<file path="src/rtl/wr_full_gen.sv">
// wr_full_gen: write-domain full / level generator for an asynchronous FIFO.
//   - Brings the Gray read pointer into wr_clk through a two-flop synchronizer.
//   - f_full is combinational from wr_ptr and the synchronized read pointer.
//   - wr_level is the registered modulo difference of the binary pointers.
// Optional feature: define WR_ALMOST_FULL_EN to build the registered
// f_almost_full flag; otherwise f_almost_full is tied to 0.
module wr_full_gen #(
  parameter int PTR_W    = 4,
  parameter int AF_LEVEL = 6
) (
  input  logic             wr_clk,
  input  logic             reset_n,
  input  logic [PTR_W-1:0] wr_ptr,
  input  logic [PTR_W-1:0] rd_ptr,
  output logic             f_full,
  output logic             f_almost_full,
  output logic [PTR_W-1:0] wr_level
);

  // Full compare inverts the two top Gray bits, so at least three bits are needed,
  // and the almost-full threshold must be a reachable level.
  if (PTR_W < 3) begin : g_ptr_w_too_small
    $error("wr_full_gen: PTR_W must be at least 3");
  end
  if (AF_LEVEL > (1 << (PTR_W - 1))) begin : g_af_level_unreachable
    $error("wr_full_gen: AF_LEVEL exceeds FIFO depth");
  end

  logic [PTR_W-1:0] rd_sync1_q;
  logic [PTR_W-1:0] rd_sync2_q;
  logic [PTR_W-1:0] wr_level_q;
  logic [PTR_W-1:0] wr_level_d;
  logic [PTR_W-1:0] wr_bin;
  logic [PTR_W-1:0] rd_bin;

  // Gray to binary: each binary bit is the XOR of all Gray bits at or above it.
  function automatic logic [PTR_W-1:0] gray2bin(input logic [PTR_W-1:0] g);
    logic [PTR_W-1:0] b;
    b[PTR_W-1] = g[PTR_W-1];
    for (int i = PTR_W - 2; i >= 0; i--) begin
      b[i] = b[i+1] ^ g[i];
    end
    return b;
  endfunction

  assign wr_bin = gray2bin(wr_ptr);
  assign rd_bin = gray2bin(rd_sync2_q);

  // Subtraction in PTR_W bits wraps naturally, so pointer wrap needs no special case.
  assign wr_level_d = wr_bin - rd_bin;

  // Full when the write pointer is exactly one lap ahead of the synchronized read
  // pointer: in Gray code that means the two top bits differ and the rest match.
  assign f_full = (wr_ptr == {~rd_sync2_q[PTR_W-1:PTR_W-2], rd_sync2_q[PTR_W-3:0]});

  // Read-pointer synchronizer and registered fill level.
  // NOTE: state uses non-blocking assignments so rd_sync2_q samples the old
  // rd_sync1_q; blocking here would collapse the two flops into one.
  always_ff @(posedge wr_clk or negedge reset_n) begin
    if (!reset_n) begin
      rd_sync1_q <= '0;
      rd_sync2_q <= '0;
      wr_level_q <= '0;
    end else begin
      rd_sync1_q <= rd_ptr;
      rd_sync2_q <= rd_sync1_q;
      wr_level_q <= wr_level_d;
    end
  end

  assign wr_level = wr_level_q;

`ifdef WR_ALMOST_FULL_EN
  localparam logic [PTR_W-1:0] AF_LEVEL_L = PTR_W'(AF_LEVEL);

  logic af_q;

  // Almost-full looks at the next level so it asserts together with wr_level.
  always_ff @(posedge wr_clk or negedge reset_n) begin
    if (!reset_n) begin
      af_q <= 1'b0;
    end else begin
      af_q <= (wr_level_d >= AF_LEVEL_L);
    end
  end

  assign f_almost_full = af_q;
`else
  assign f_almost_full = 1'b0;
`endif

endmodule

</file>
<file path="config.mk">
export PLATFORM = ihp-sg13g2
export DESIGN_NAME = wr_full_gen
export DESIGN_NICKNAME = d
export VERILOG_FILES = /design/src/rtl/wr_full_gen.sv
export SDC_FILE = /design/constraint.sdc
export NUM_CORES = 1
export LEC_CHECK = 0
export BUFFER_PORTS_ARGS = -buffer_cell sg13g2_buf_4
export CORE_AREA = 25 25 88 91
export CTS_BUF_LIST = sg13g2_buf_8
export DETAILED_ROUTE_END_ITERATION = 8
export DIE_AREA = 0 0 113 116
export GPL_TIMING_DRIVEN = 0
export PLACE_DENSITY = 0.47
export SYNTH_ARGS = -nofsm -noshare
export SYNTH_HDL_FRONTEND = slang
export SYNTH_SLANG_ARGS = --single-unit
</file>
<file path="constraint.sdc">
create_clock -name wr_clk -period 2.7 [get_ports wr_clk]
set_clock_uncertainty 0.15 [all_clocks]
set_input_delay 0.54 -clock wr_clk [delete_from_list [all_inputs] [get_ports wr_clk]]
set_output_delay 0.54 -clock wr_clk [all_outputs]
set_load 0.005 [all_outputs]
</file>
* Word-level counts from Yosys, hierarchy flattened *
Cells that the tools add are included.

storage, ports and cells
  word-level logic and storage cells = 12
  register bits after elaboration = 12
  output and inout port bits = 6
  input port bits = 10

operators by class
  bitwise operators = 7
  add/sub/neg operators = 1
  eq/ne operators = 1

operator list
  cell                 count
  1-bit XOR            6
  4-bit equality test  1
  4-bit subtractor     1
  2-bit NOT            1

* Depth between registers and ports, before layout *
Gate-level depths: netlist of run 1.

  depth after elaboration = 4
  mapped depth = 6

* Worst setup path after synthesis of run 1 *
No wires, ideal clock.

  path kind = in2reg
  start point = input port wr_ptr[2]
  end point = register wr_level_q[3] (netlist: wr_level[3])
  data required time = 2.418 ns
  data arrival time = 1.371 ns
  stages on the path = 6
  slack = 1.047 ns
  path through = buf_8 -> xnor2_1 -> xnor2_1 -> a221oi_1 -> nor3_2 -> nand4_1

on the way
  longest elaborated chain between the ends = 4

RTL lines
  what                     RTL line  source
  start: declaration       13        input logic [PTR_W-1:0] wr_ptr,
  1-bit XOR (*)            41        b[i] = b[i+1] ^ g[i];
  1-bit XOR (2 in series)  41
  4-bit subtractor (*)     50        assign wr_level_d = wr_bin - rd_bin;
  via wr_level_d[3]        32        logic [PTR_W-1:0] wr_level_d;
  end signal: assignment   67        wr_level_q <= wr_level_d;
  end: declaration         31        logic [PTR_W-1:0] wr_level_q;

Mark *: on every way through the listed nets, which the timed path passes. The rest lies on a longest branch.

* Final worst setup path of run 1 *
  start point = input port wr_ptr[0]
  end point = output port f_full

on the way
  longest elaborated chain between the ends = 1

RTL lines
  what                 RTL line  source
  4-bit equality test  54        assign f_full = (wr_ptr == {~rd_sync2_q[PTR_W-1:PTR_W-2], rd_sync2_q[PTR_W-3:0]});
  end: declaration     15        output logic f_full,

Every way passes these cells.

==> impl_metrics.yaml, run 1 <==
outcome:
  status: "complete, no violations"
pwr:
  peakVddDrop_mv: 7.934
  power_density_mw_per_mm2: 314.5
  power_leakage_nw: 167.3
layout:
  fill_cells: 255
  area_delta_synth_final_pct: 23.38
  drive_above_1_share: 0.2184
  layout_common_cells: "buf_4 (13), dfrbpq_1 (12), nor2_1 (8)"
  design_area_mm2: 0.001484
  utilization: 0.3701
  diodes: 0
  final_common_cell: "buf_4"
  fin_nets: 99
synthesis:
  synth_comb_area_leader: "simple AND/OR/NAND/NOR gates"
  synth_mux_area_frac: 0.03168
  ys_warn_count: 1
  yosys-top-cells-area: "dfrbpq_1 (49%), xnor2_1 (7.2%), nor2_1 (4.8%)"
  synthFlopType: "dfrbpq_1"
  synth_largest_area_cell: "dfrbpq_1"
  synth_top_area_share: 0.4887
  synth_compound_area_frac: 0.1161
  synth_nets: 78
  syn_avg_cell_area_um2: 17.69
  synth_cells: 68
  syn_area_mm2: 0.001203
  synth.distinct_cells: 24
  synth-xor-area-share: 0.1207
  synth-seq-area-share: 0.4887
  synth-simple-area-share: 0.2066
  synth-seq-cells: 12
grt:
  grt_max_degree: 9
  grt_first_pass_wirelength_um: 3290
  antenna_found_initial: 0
  grt_usage: 0.02333
  overflow: 0
  grt_pass1_vias: 534
routing:
  wirelength_um: 1952
  wl_metal2_um: 1119
  wl_metal4_um: 26
  vias: 499
  first_pass_iters: 3
  via_per_inst: 5.736
  drc: 0
  post_drt_wl_per_cell_um: 22.44
  ant_nets: 0
  drtIter0Drc: 33
  wl_metal3_um: 806
sta:
  final-setup-viol-count: 0
  tightest_slew_ns: 0.3004
  fin_crit_sh: 0.6740
  fin_setup_tns_ns: 0
  fmax_mhz: 549.5
  finalMaxSlewViolations: 0
  rsz0062_at_grt: "no"
  max_slew_margin: 0.8802
  min_period_ns: 1.820
  hold_viol: 0
  drv_fanout: 0
worst_setup_path:
  required_ns: 2.01
  startpoint_type: "input pin"
  regToRegSetupSlack_ns: 1.36
  path_max_fanout: 6
  arrival_ns: 1.13
  crit_type: "input pin to output port"
  critPathCaptureType: "output port"
place:
  portBuffers: 13
  place_hpwl_um: 1640
  dpl-instance-area_mm2: 0.001413
  gp_congestion: 0.4777
floorplan:
  die-area_mm2: 0.01311
  die_h_um: 116
  die_width_um: 113
  coreArea_mm2: 0.004010
  io_pins: 16
  tap_cells: 0
  rows: 17
  start_util: 0.3000
cts:
  cts_made_buffers: 3
  ctsLongestPathBuffers: 2
  htree_levels: 1
  cts_tree: "built"
  root_buffer: "buf_8"
  postCtsSetupBuffers: 0
  hold_buffers: 0
  clock_latency_ns: 0.12
  cts.repair.resized: 0
  clkSlewWorstSetupHoldPaths_ns: 0.03
  cts.sinks: 12
hold_path:
  min_path_type: "flop to flop"
run:
  drv_cap: 0
critical path: stages:
cell and delay [ns]:
buf_4 0.08, inv_1 0.04, nand2_1 0.09, nand2_1 0.11
nor3_1 0.15, buf_4 0.13
sequential cells by signal, indices dropped and copies added (netlist names):
name	cells
rd_sync1_q	4
rd_sync2_q	4
wr_level	4
final cells by class:
| class | count | area (um^2) | share of cell area |
|---|---|---|---|
| flip-flops and latches | 12 | 587.9 | 0.3961 |
| plain buffers | 2 | 30.84 | 0.02078 |
| multi-input cells | 52 | 571.5 | 0.3851 |
| repair buffers | 16 | 210.5 | 0.1418 |
| clock buffers | 3 | 70.76 | 0.04768 |
| inverters | 1 | 5.443 | 0.003667 |
| tie cells | 1 | 7.258 | 0.004890 |
logic make-up (layout without fill, tap and decap cells):
kind of cell	after synthesis	after routing
xor gates and xnor gates	10	10
DFF	12	12
and+or+nand+nor	28	28
AOI/OAI and AO/OA	13	13
buffers and inverters	3	22
muxes	1	1
other	1	1
where the power goes:
| part | internal, mW | switching [mW] |
|---|---|---|
| Sequential | 0.264 | 0.00533 |
| Combinational | 0.0441 | 0.0322 |
| Clock | 0.0818 | 0.0392 |
per-stage QoR:
stage	hold slack (ns)	std cells	power (mW)	setup slack, ns
2_1_floorplan	0.03358	68	0.3091	1.047
3_3_place_gp	0.03428	81	0.3475	0.8552
3_5_place_dp	0.03422	84	0.3493	0.8618
4_1_cts	0.03949	87	0.4740	0.8621
5_1_grt	0.04187	87	0.4893	0.7826
6_report	0.03974	87	0.4668	0.8801
per-layer routing:
layer,vias up,track usage,share of wire
Metal3,6,0.03779,0.41
Metal2,210,0.05731,0.57
Metal5,-,0,0
Metal1,283,-,-
Metal4,0,0,0.013
cells in the mapped netlist, drive strengths merged (3+ instances only):
master / number
nand2: 5
nor2: 8
o21ai: 5
xor2: 4
nand2b: 4
dfrbpq: 12
nand4: 3
xnor2: 6
path summary, 6_finish.rpt:
check,end,start,depth (start not counted)
worst max-delay path,f_full,wr_ptr[0],6
worst min-delay path,rd_sync2_q[0],rd_sync1_q[0],0
worst max register to register,wr_level[2],rd_sync2_q[2],5
worst min register to register,rd_sync2_q[0],rd_sync1_q[0],0
max in group asynchronous,rd_sync2_q[3],reset_n,2
min in group asynchronous,wr_level[1],reset_n,2
Note: power is estimated with default switching activity, not from simulation.
==> inputs of run 2 (changes only) <==
- ABC_AREA: unset -> 1
- PLACE_DENSITY: 0.47 -> 0.43
- clock period: 2.7 -> 1.9 ns (I/O delays scaled with it)
==> impl_metrics.yaml, run 2 <==
outcome:
  status: "complete, no violations"
synthesis:
  synth-seq-area-share: 0.5529
  ys_warn_count: 1
  synth_top_area_share: 0.5529
  yosys-top-cells-area: "dfrbpq_1 (55%), nand2_2 (14%), xnor2_1 (6.8%)"
  syn_area_mm2: 0.001063
  synth_cells: 60
  synth-seq-cells: 12
  syn_avg_cell_area_um2: 17.72
  post-synth-top-count-cell: "nand2_2"
  synthFlopType: "dfrbpq_1"
  synth_common_cells: "nand2_2 (14), dfrbpq_1 (12), inv_1 (8)"
  synth_nets: 70
  synth.distinct_cells: 11
  synth_largest_area_cell: "dfrbpq_1"
worst_setup_path:
  cp_top_family: "buffers and inverters"
  startpoint_type: "input pin"
  cp_slowest_cell: "nor4_1"
  crit_buf_inv: 3
  required_ns: 1.37
  path_max_fanout: 4
  arrival_ns: 0.94
  max_stage_delay_ns: 0.14
  crit_type: "input pin to output port"
  crit_path_frequent_cell: "buf_4"
  cp_cell_sequence: "buf_4 > xor2_1 > inv_1 > nor4_1 > buf_4"
  critPathCaptureType: "output port"
layout:
  layout_common_cells: "nand2_2 (14), buf_4 (14), dfrbpq_1 (12)"
  fin_nets: 91
  diodes: 0
  area_delta_synth_final_pct: 27.13
  drive_above_1_share: 0.3924
  design_area_mm2: 0.001352
floorplan:
  io_pins: 16
  coreArea_mm2: 0.004010
  start_util: 0.2652
  tap_cells: 0
  die-area_mm2: 0.01311
  rows: 17
  die_h_um: 116
  die_width_um: 113
routing:
  post_drt_wl_per_cell_um: 19.61
  ant_nets: 0
  wirelength_um: 1549
  drtIter0Drc: 22
  drc: 0
  first_pass_iters: 4
  wl_metal4_um: 62
  wl_metal2_um: 798
  wl_metal3_um: 688
  via_per_inst: 4.722
  vias: 373
sta:
  tightest_slew_ns: 0.2139
  rsz0062_at_grt: "no"
  fmax_mhz: 679.9
  fin_setup_tns_ns: 0
  setup_ws_ns: 0.4293
  holdWs_ns: 0.04013
  hold_viol: 0
  final-setup-viol-count: 0
  min_period_ns: 1.471
  max_slew_margin: 0.9147
  fin_crit_sh: 0.7741
  finalMaxSlewViolations: 0
  drv_fanout: 0
place:
  gp_congestion: 0.4829
  place_ws_ns: 0.4103
  dpl-instance-area_mm2: 0.001281
  place_hpwl_um: 1327
  portBuffers: 14
grt:
  grt_usage: 0.01855
  overflow: 0
  grt_max_degree: 9
  grt_pass1_vias: 371
  antenna_found_initial: 0
  grt_first_pass_wirelength_um: 2455
cts:
  hold_buffers: 0
  cts.sinks: 12
  ctsLongestPathBuffers: 2
  htree_levels: 1
  cts_tree: "built"
  cts_made_buffers: 3
  root_buffer: "buf_8"
  postCtsSetupBuffers: 0
  cts.repair.resized: 0
  clkSlewWorstSetupHoldPaths_ns: 0.03
  clock_latency_ns: 0.12
run:
  drv_cap: 0
hold_path:
  min_path_type: "flop to flop"
pwr:
  power_density_mw_per_mm2: 487.1
  total_power_mw: 0.6585
  peakVddDrop_mv: 6.286
  power_leakage_nw: 176.2
[run 2: cell type report]
type	count	area, um^2
Buffer	1	7.258
Sequential cell	12	587.9
Multi-Input combinational cell	38	417.3
Inverter	8	43.55
Fill cell	259	2658
Timing Repair Buffer	16	217.7
Tie cell	1	7.258
Clock buffer	3	70.76
[run 2: cells by family (layout without fill, tap and decap cells)]
group / after synthesis / count (layout) / share of synthesized area
AND/OR/NAND/NOR: 28 / 28 / 0.2560
other: 1 / 1 / 0.006826
buffers and inverters: 9 / 28 / 0.04778
flip-flops: 12 / 12 / 0.5529
XOR/XNOR: 10 / 10 / 0.1365
[run 2: path summary, 6_finish.rpt]
check	startpoint	endpoint	slack, ns	cells after the start
min in group asynchronous	reset_n	wr_level[0]	0.43	2
worst max-delay path	wr_ptr[3]	f_full	0.43	5
worst min register to register	rd_sync1_q[1]	rd_sync2_q[1]	0.04	0
max in group asynchronous	reset_n	rd_sync1_q[0]	1.05	2
worst max register to register	rd_sync2_q[2]	wr_level[3]	0.68	12
worst min-delay path	rd_sync1_q[1]	rd_sync2_q[1]	0.04	0
[run 2: metrics by stage]
stage | utilization | instances
after CTS | 0.3371 | 79
after global placement | 0.3158 | 74
final | 0.3371 | 79
after floorplan | - | 60
after global routing | 0.3371 | 79
after detailed placement | 0.3195 | 76
[run 2: power by group]
part / switching, mW / internal (mW)
sequential: 0.00638 / 0.375
combinational: 0.0444 / 0.0593
clock: 0.0570 / 0.116
[run 2: metal layers]
metal | part of all wire | GRT usage | up-vias
Metal1 | - | - | 231
Metal2 | 0.52 | 0.04219 | 133
Metal3 | 0.44 | 0.03275 | 9
Metal4 | 0.040 | 0 | 0
Metal5 | 0 | 0 | -
==> inputs of run 3 (changes only) <==
- ABC_AREA: 1 -> 0
- PLACE_DENSITY: 0.43 -> 0.47
- clock period: 1.9 -> 1.5 ns (I/O delays scaled with it)
==> impl_metrics.yaml, run 3 (synthesized netlist as in run 1, its figures left out) <==
worst_setup_path:
  cp-startpoint: "rd_sync2_q[3]"
  startpoint_type: "flop"
  crit_buf_inv: 1
  cp_cell_sequence: "nor2b_1 > o21ai_1 > nor3_1 > buf_4"
  critPathCaptureType: "output port"
  cp_slowest_cell: "dfrbpq_1"
  cp_top_family: "simple AND/OR/NAND/NOR gates"
  required_ns: 1.05
  arrival_ns: 0.92
  max_stage_delay_ns: 0.23
  path_max_fanout: 6
  crit_type: "flop to output port"
  r2r_start: "rd_sync2_q[2]"
floorplan:
  io_pins: 16
  die_h_um: 116
  rows: 17
  die-area_mm2: 0.01311
  tap_cells: 0
  coreArea_mm2: 0.004010
  start_util: 0.3000
  die_width_um: 113
routing:
  wirelength_um: 1956
  drtIter0Drc: 34
  first_pass_iters: 3
  wl_metal4_um: 26
  drc: 0
  vias: 497
  wl_metal3_um: 808
  wl_metal2_um: 1121
  post_drt_wl_per_cell_um: 22.48
  via_per_inst: 5.713
  ant_nets: 0
pwr:
  power_density_mw_per_mm2: 566.1
  pwr-share-seq: 0.577
  swShare: 0.1644
  share_comb_of_total_power: 0.164
  peakVddDrop_mv: 14.29
  p_int_mw: 0.7027
  total_power_mw: 0.8412
  netSwitchingPower_mw: 0.1383
  power_leakage_nw: 167.4
  p_clk_frac: 0.259
layout:
  layout_common_cells: "buf_4 (13), dfrbpq_1 (12), nor2_1 (8)"
  area_delta_synth_final_pct: 23.53
  multi_input_area_um2: 571.5
  seq_area_um2: 587.9
  drive_above_1_share: 0.2299
  fin_nets: 99
  utilization: 0.3706
  final_common_cell: "buf_4"
  diodes: 0
  fill_cells: 255
hold_path:
  min_path_type: "flop to flop"
  min-delay-start: "rd_sync1_q[0]"
sta:
  rsz0062_at_grt: "no"
  fin_crit_sh: 0.9121
  fmax_mhz: 730.9
  min_period_ns: 1.368
  final-setup-viol-count: 0
  finalMaxSlewViolations: 0
  holdWs_ns: 0.03961
  tightest_slew_ns: 0.2957
  drv_fanout: 0
  max_slew_margin: 0.8821
  hold_viol: 0
  fin_setup_tns_ns: 0
run:
  drv_cap: 0
grt:
  grt_pass1_vias: 534
  overflow: 0
  grt_usage: 0.02333
  grt_max_degree: 9
  antenna_found_initial: 0
  grt_first_pass_wirelength_um: 3290
cts:
  ctsLongestPathBuffers: 2
  cts_made_buffers: 3
  clkSlewWorstSetupHoldPaths_ns: 0.03
  cts.repair.resized: 0
  hold_buffers: 0
  postCtsSetupBuffers: 0
  cts_tree: "built"
  htree_levels: 1
  root_buffer: "buf_8"
  cts.sinks: 12
  clock_latency_ns: 0.12
place:
  gp_congestion: 0.4777
  portBuffers: 13
  place_hpwl_um: 1640
outcome:
  status: "complete, no violations"
## run 3: power groups by stage
stage / clock (mW) / sequential, mW / combinational, mW
floorplan: 0 / 0.488 / 0.0682
global placement: 0 / 0.488 / 0.137
detailed placement: 0 / 0.488 / 0.141
CTS: 0.227 / 0.485 / 0.141
global route: 0.236 / 0.489 / 0.156
finish: 0.218 / 0.485 / 0.138
## run 3: layer usage
layer | up-vias | GRT usage | part of all wire
Metal1 | 283 | - | -
Metal2 | 208 | 0.05731 | 0.57
Metal3 | 6 | 0.03779 | 0.41
Metal4 | 0 | 0 | 0.013
Metal5 | - | 0 | 0
## run 3: through the flow
stage | instances | area, um^2 | setup slack (ns)
2_1_floorplan | 68 | 1203 | 0.08742
3_3_place_gp | 81 | 1392 | -0.1048
3_5_place_dp | 84 | 1413 | -0.05340
4_1_cts | 87 | 1484 | 0.07985
5_1_grt | 87 | 1486 | 0.02397
6_report | 87 | 1486 | 0.1318
## run 3: area by class of cell
class                      count  share of cell area
tie                            1            0.004884
multi-input combinational     52              0.3846
sequential                    12              0.3956
clock buffer                   3             0.04762
buffer                         2             0.02076
timing repair buffer          16              0.1429
inverter                       1            0.003663
## run 3: worst register-to-register path, stage delays in order, from the launching register on
cell and delay (ns):
dfrbpq_1 0.25, xor2_1 0.19, xnor2_1 0.29, a21oi_1 0.13, nor2_1 0.10, xnor2_1 0.10
## run 3: worst paths after layout
kind                       slack, ns             to  cells past startpoint
max                             0.13         f_full                      4
min                             0.04  rd_sync2_q[0]                      0
max reg2reg                     0.17    wr_level[2]                      5
min reg2reg                     0.04  rd_sync2_q[0]                      0
max in group asynchronous       0.74  rd_sync2_q[3]                      2
min in group asynchronous       0.35    wr_level[1]                      2
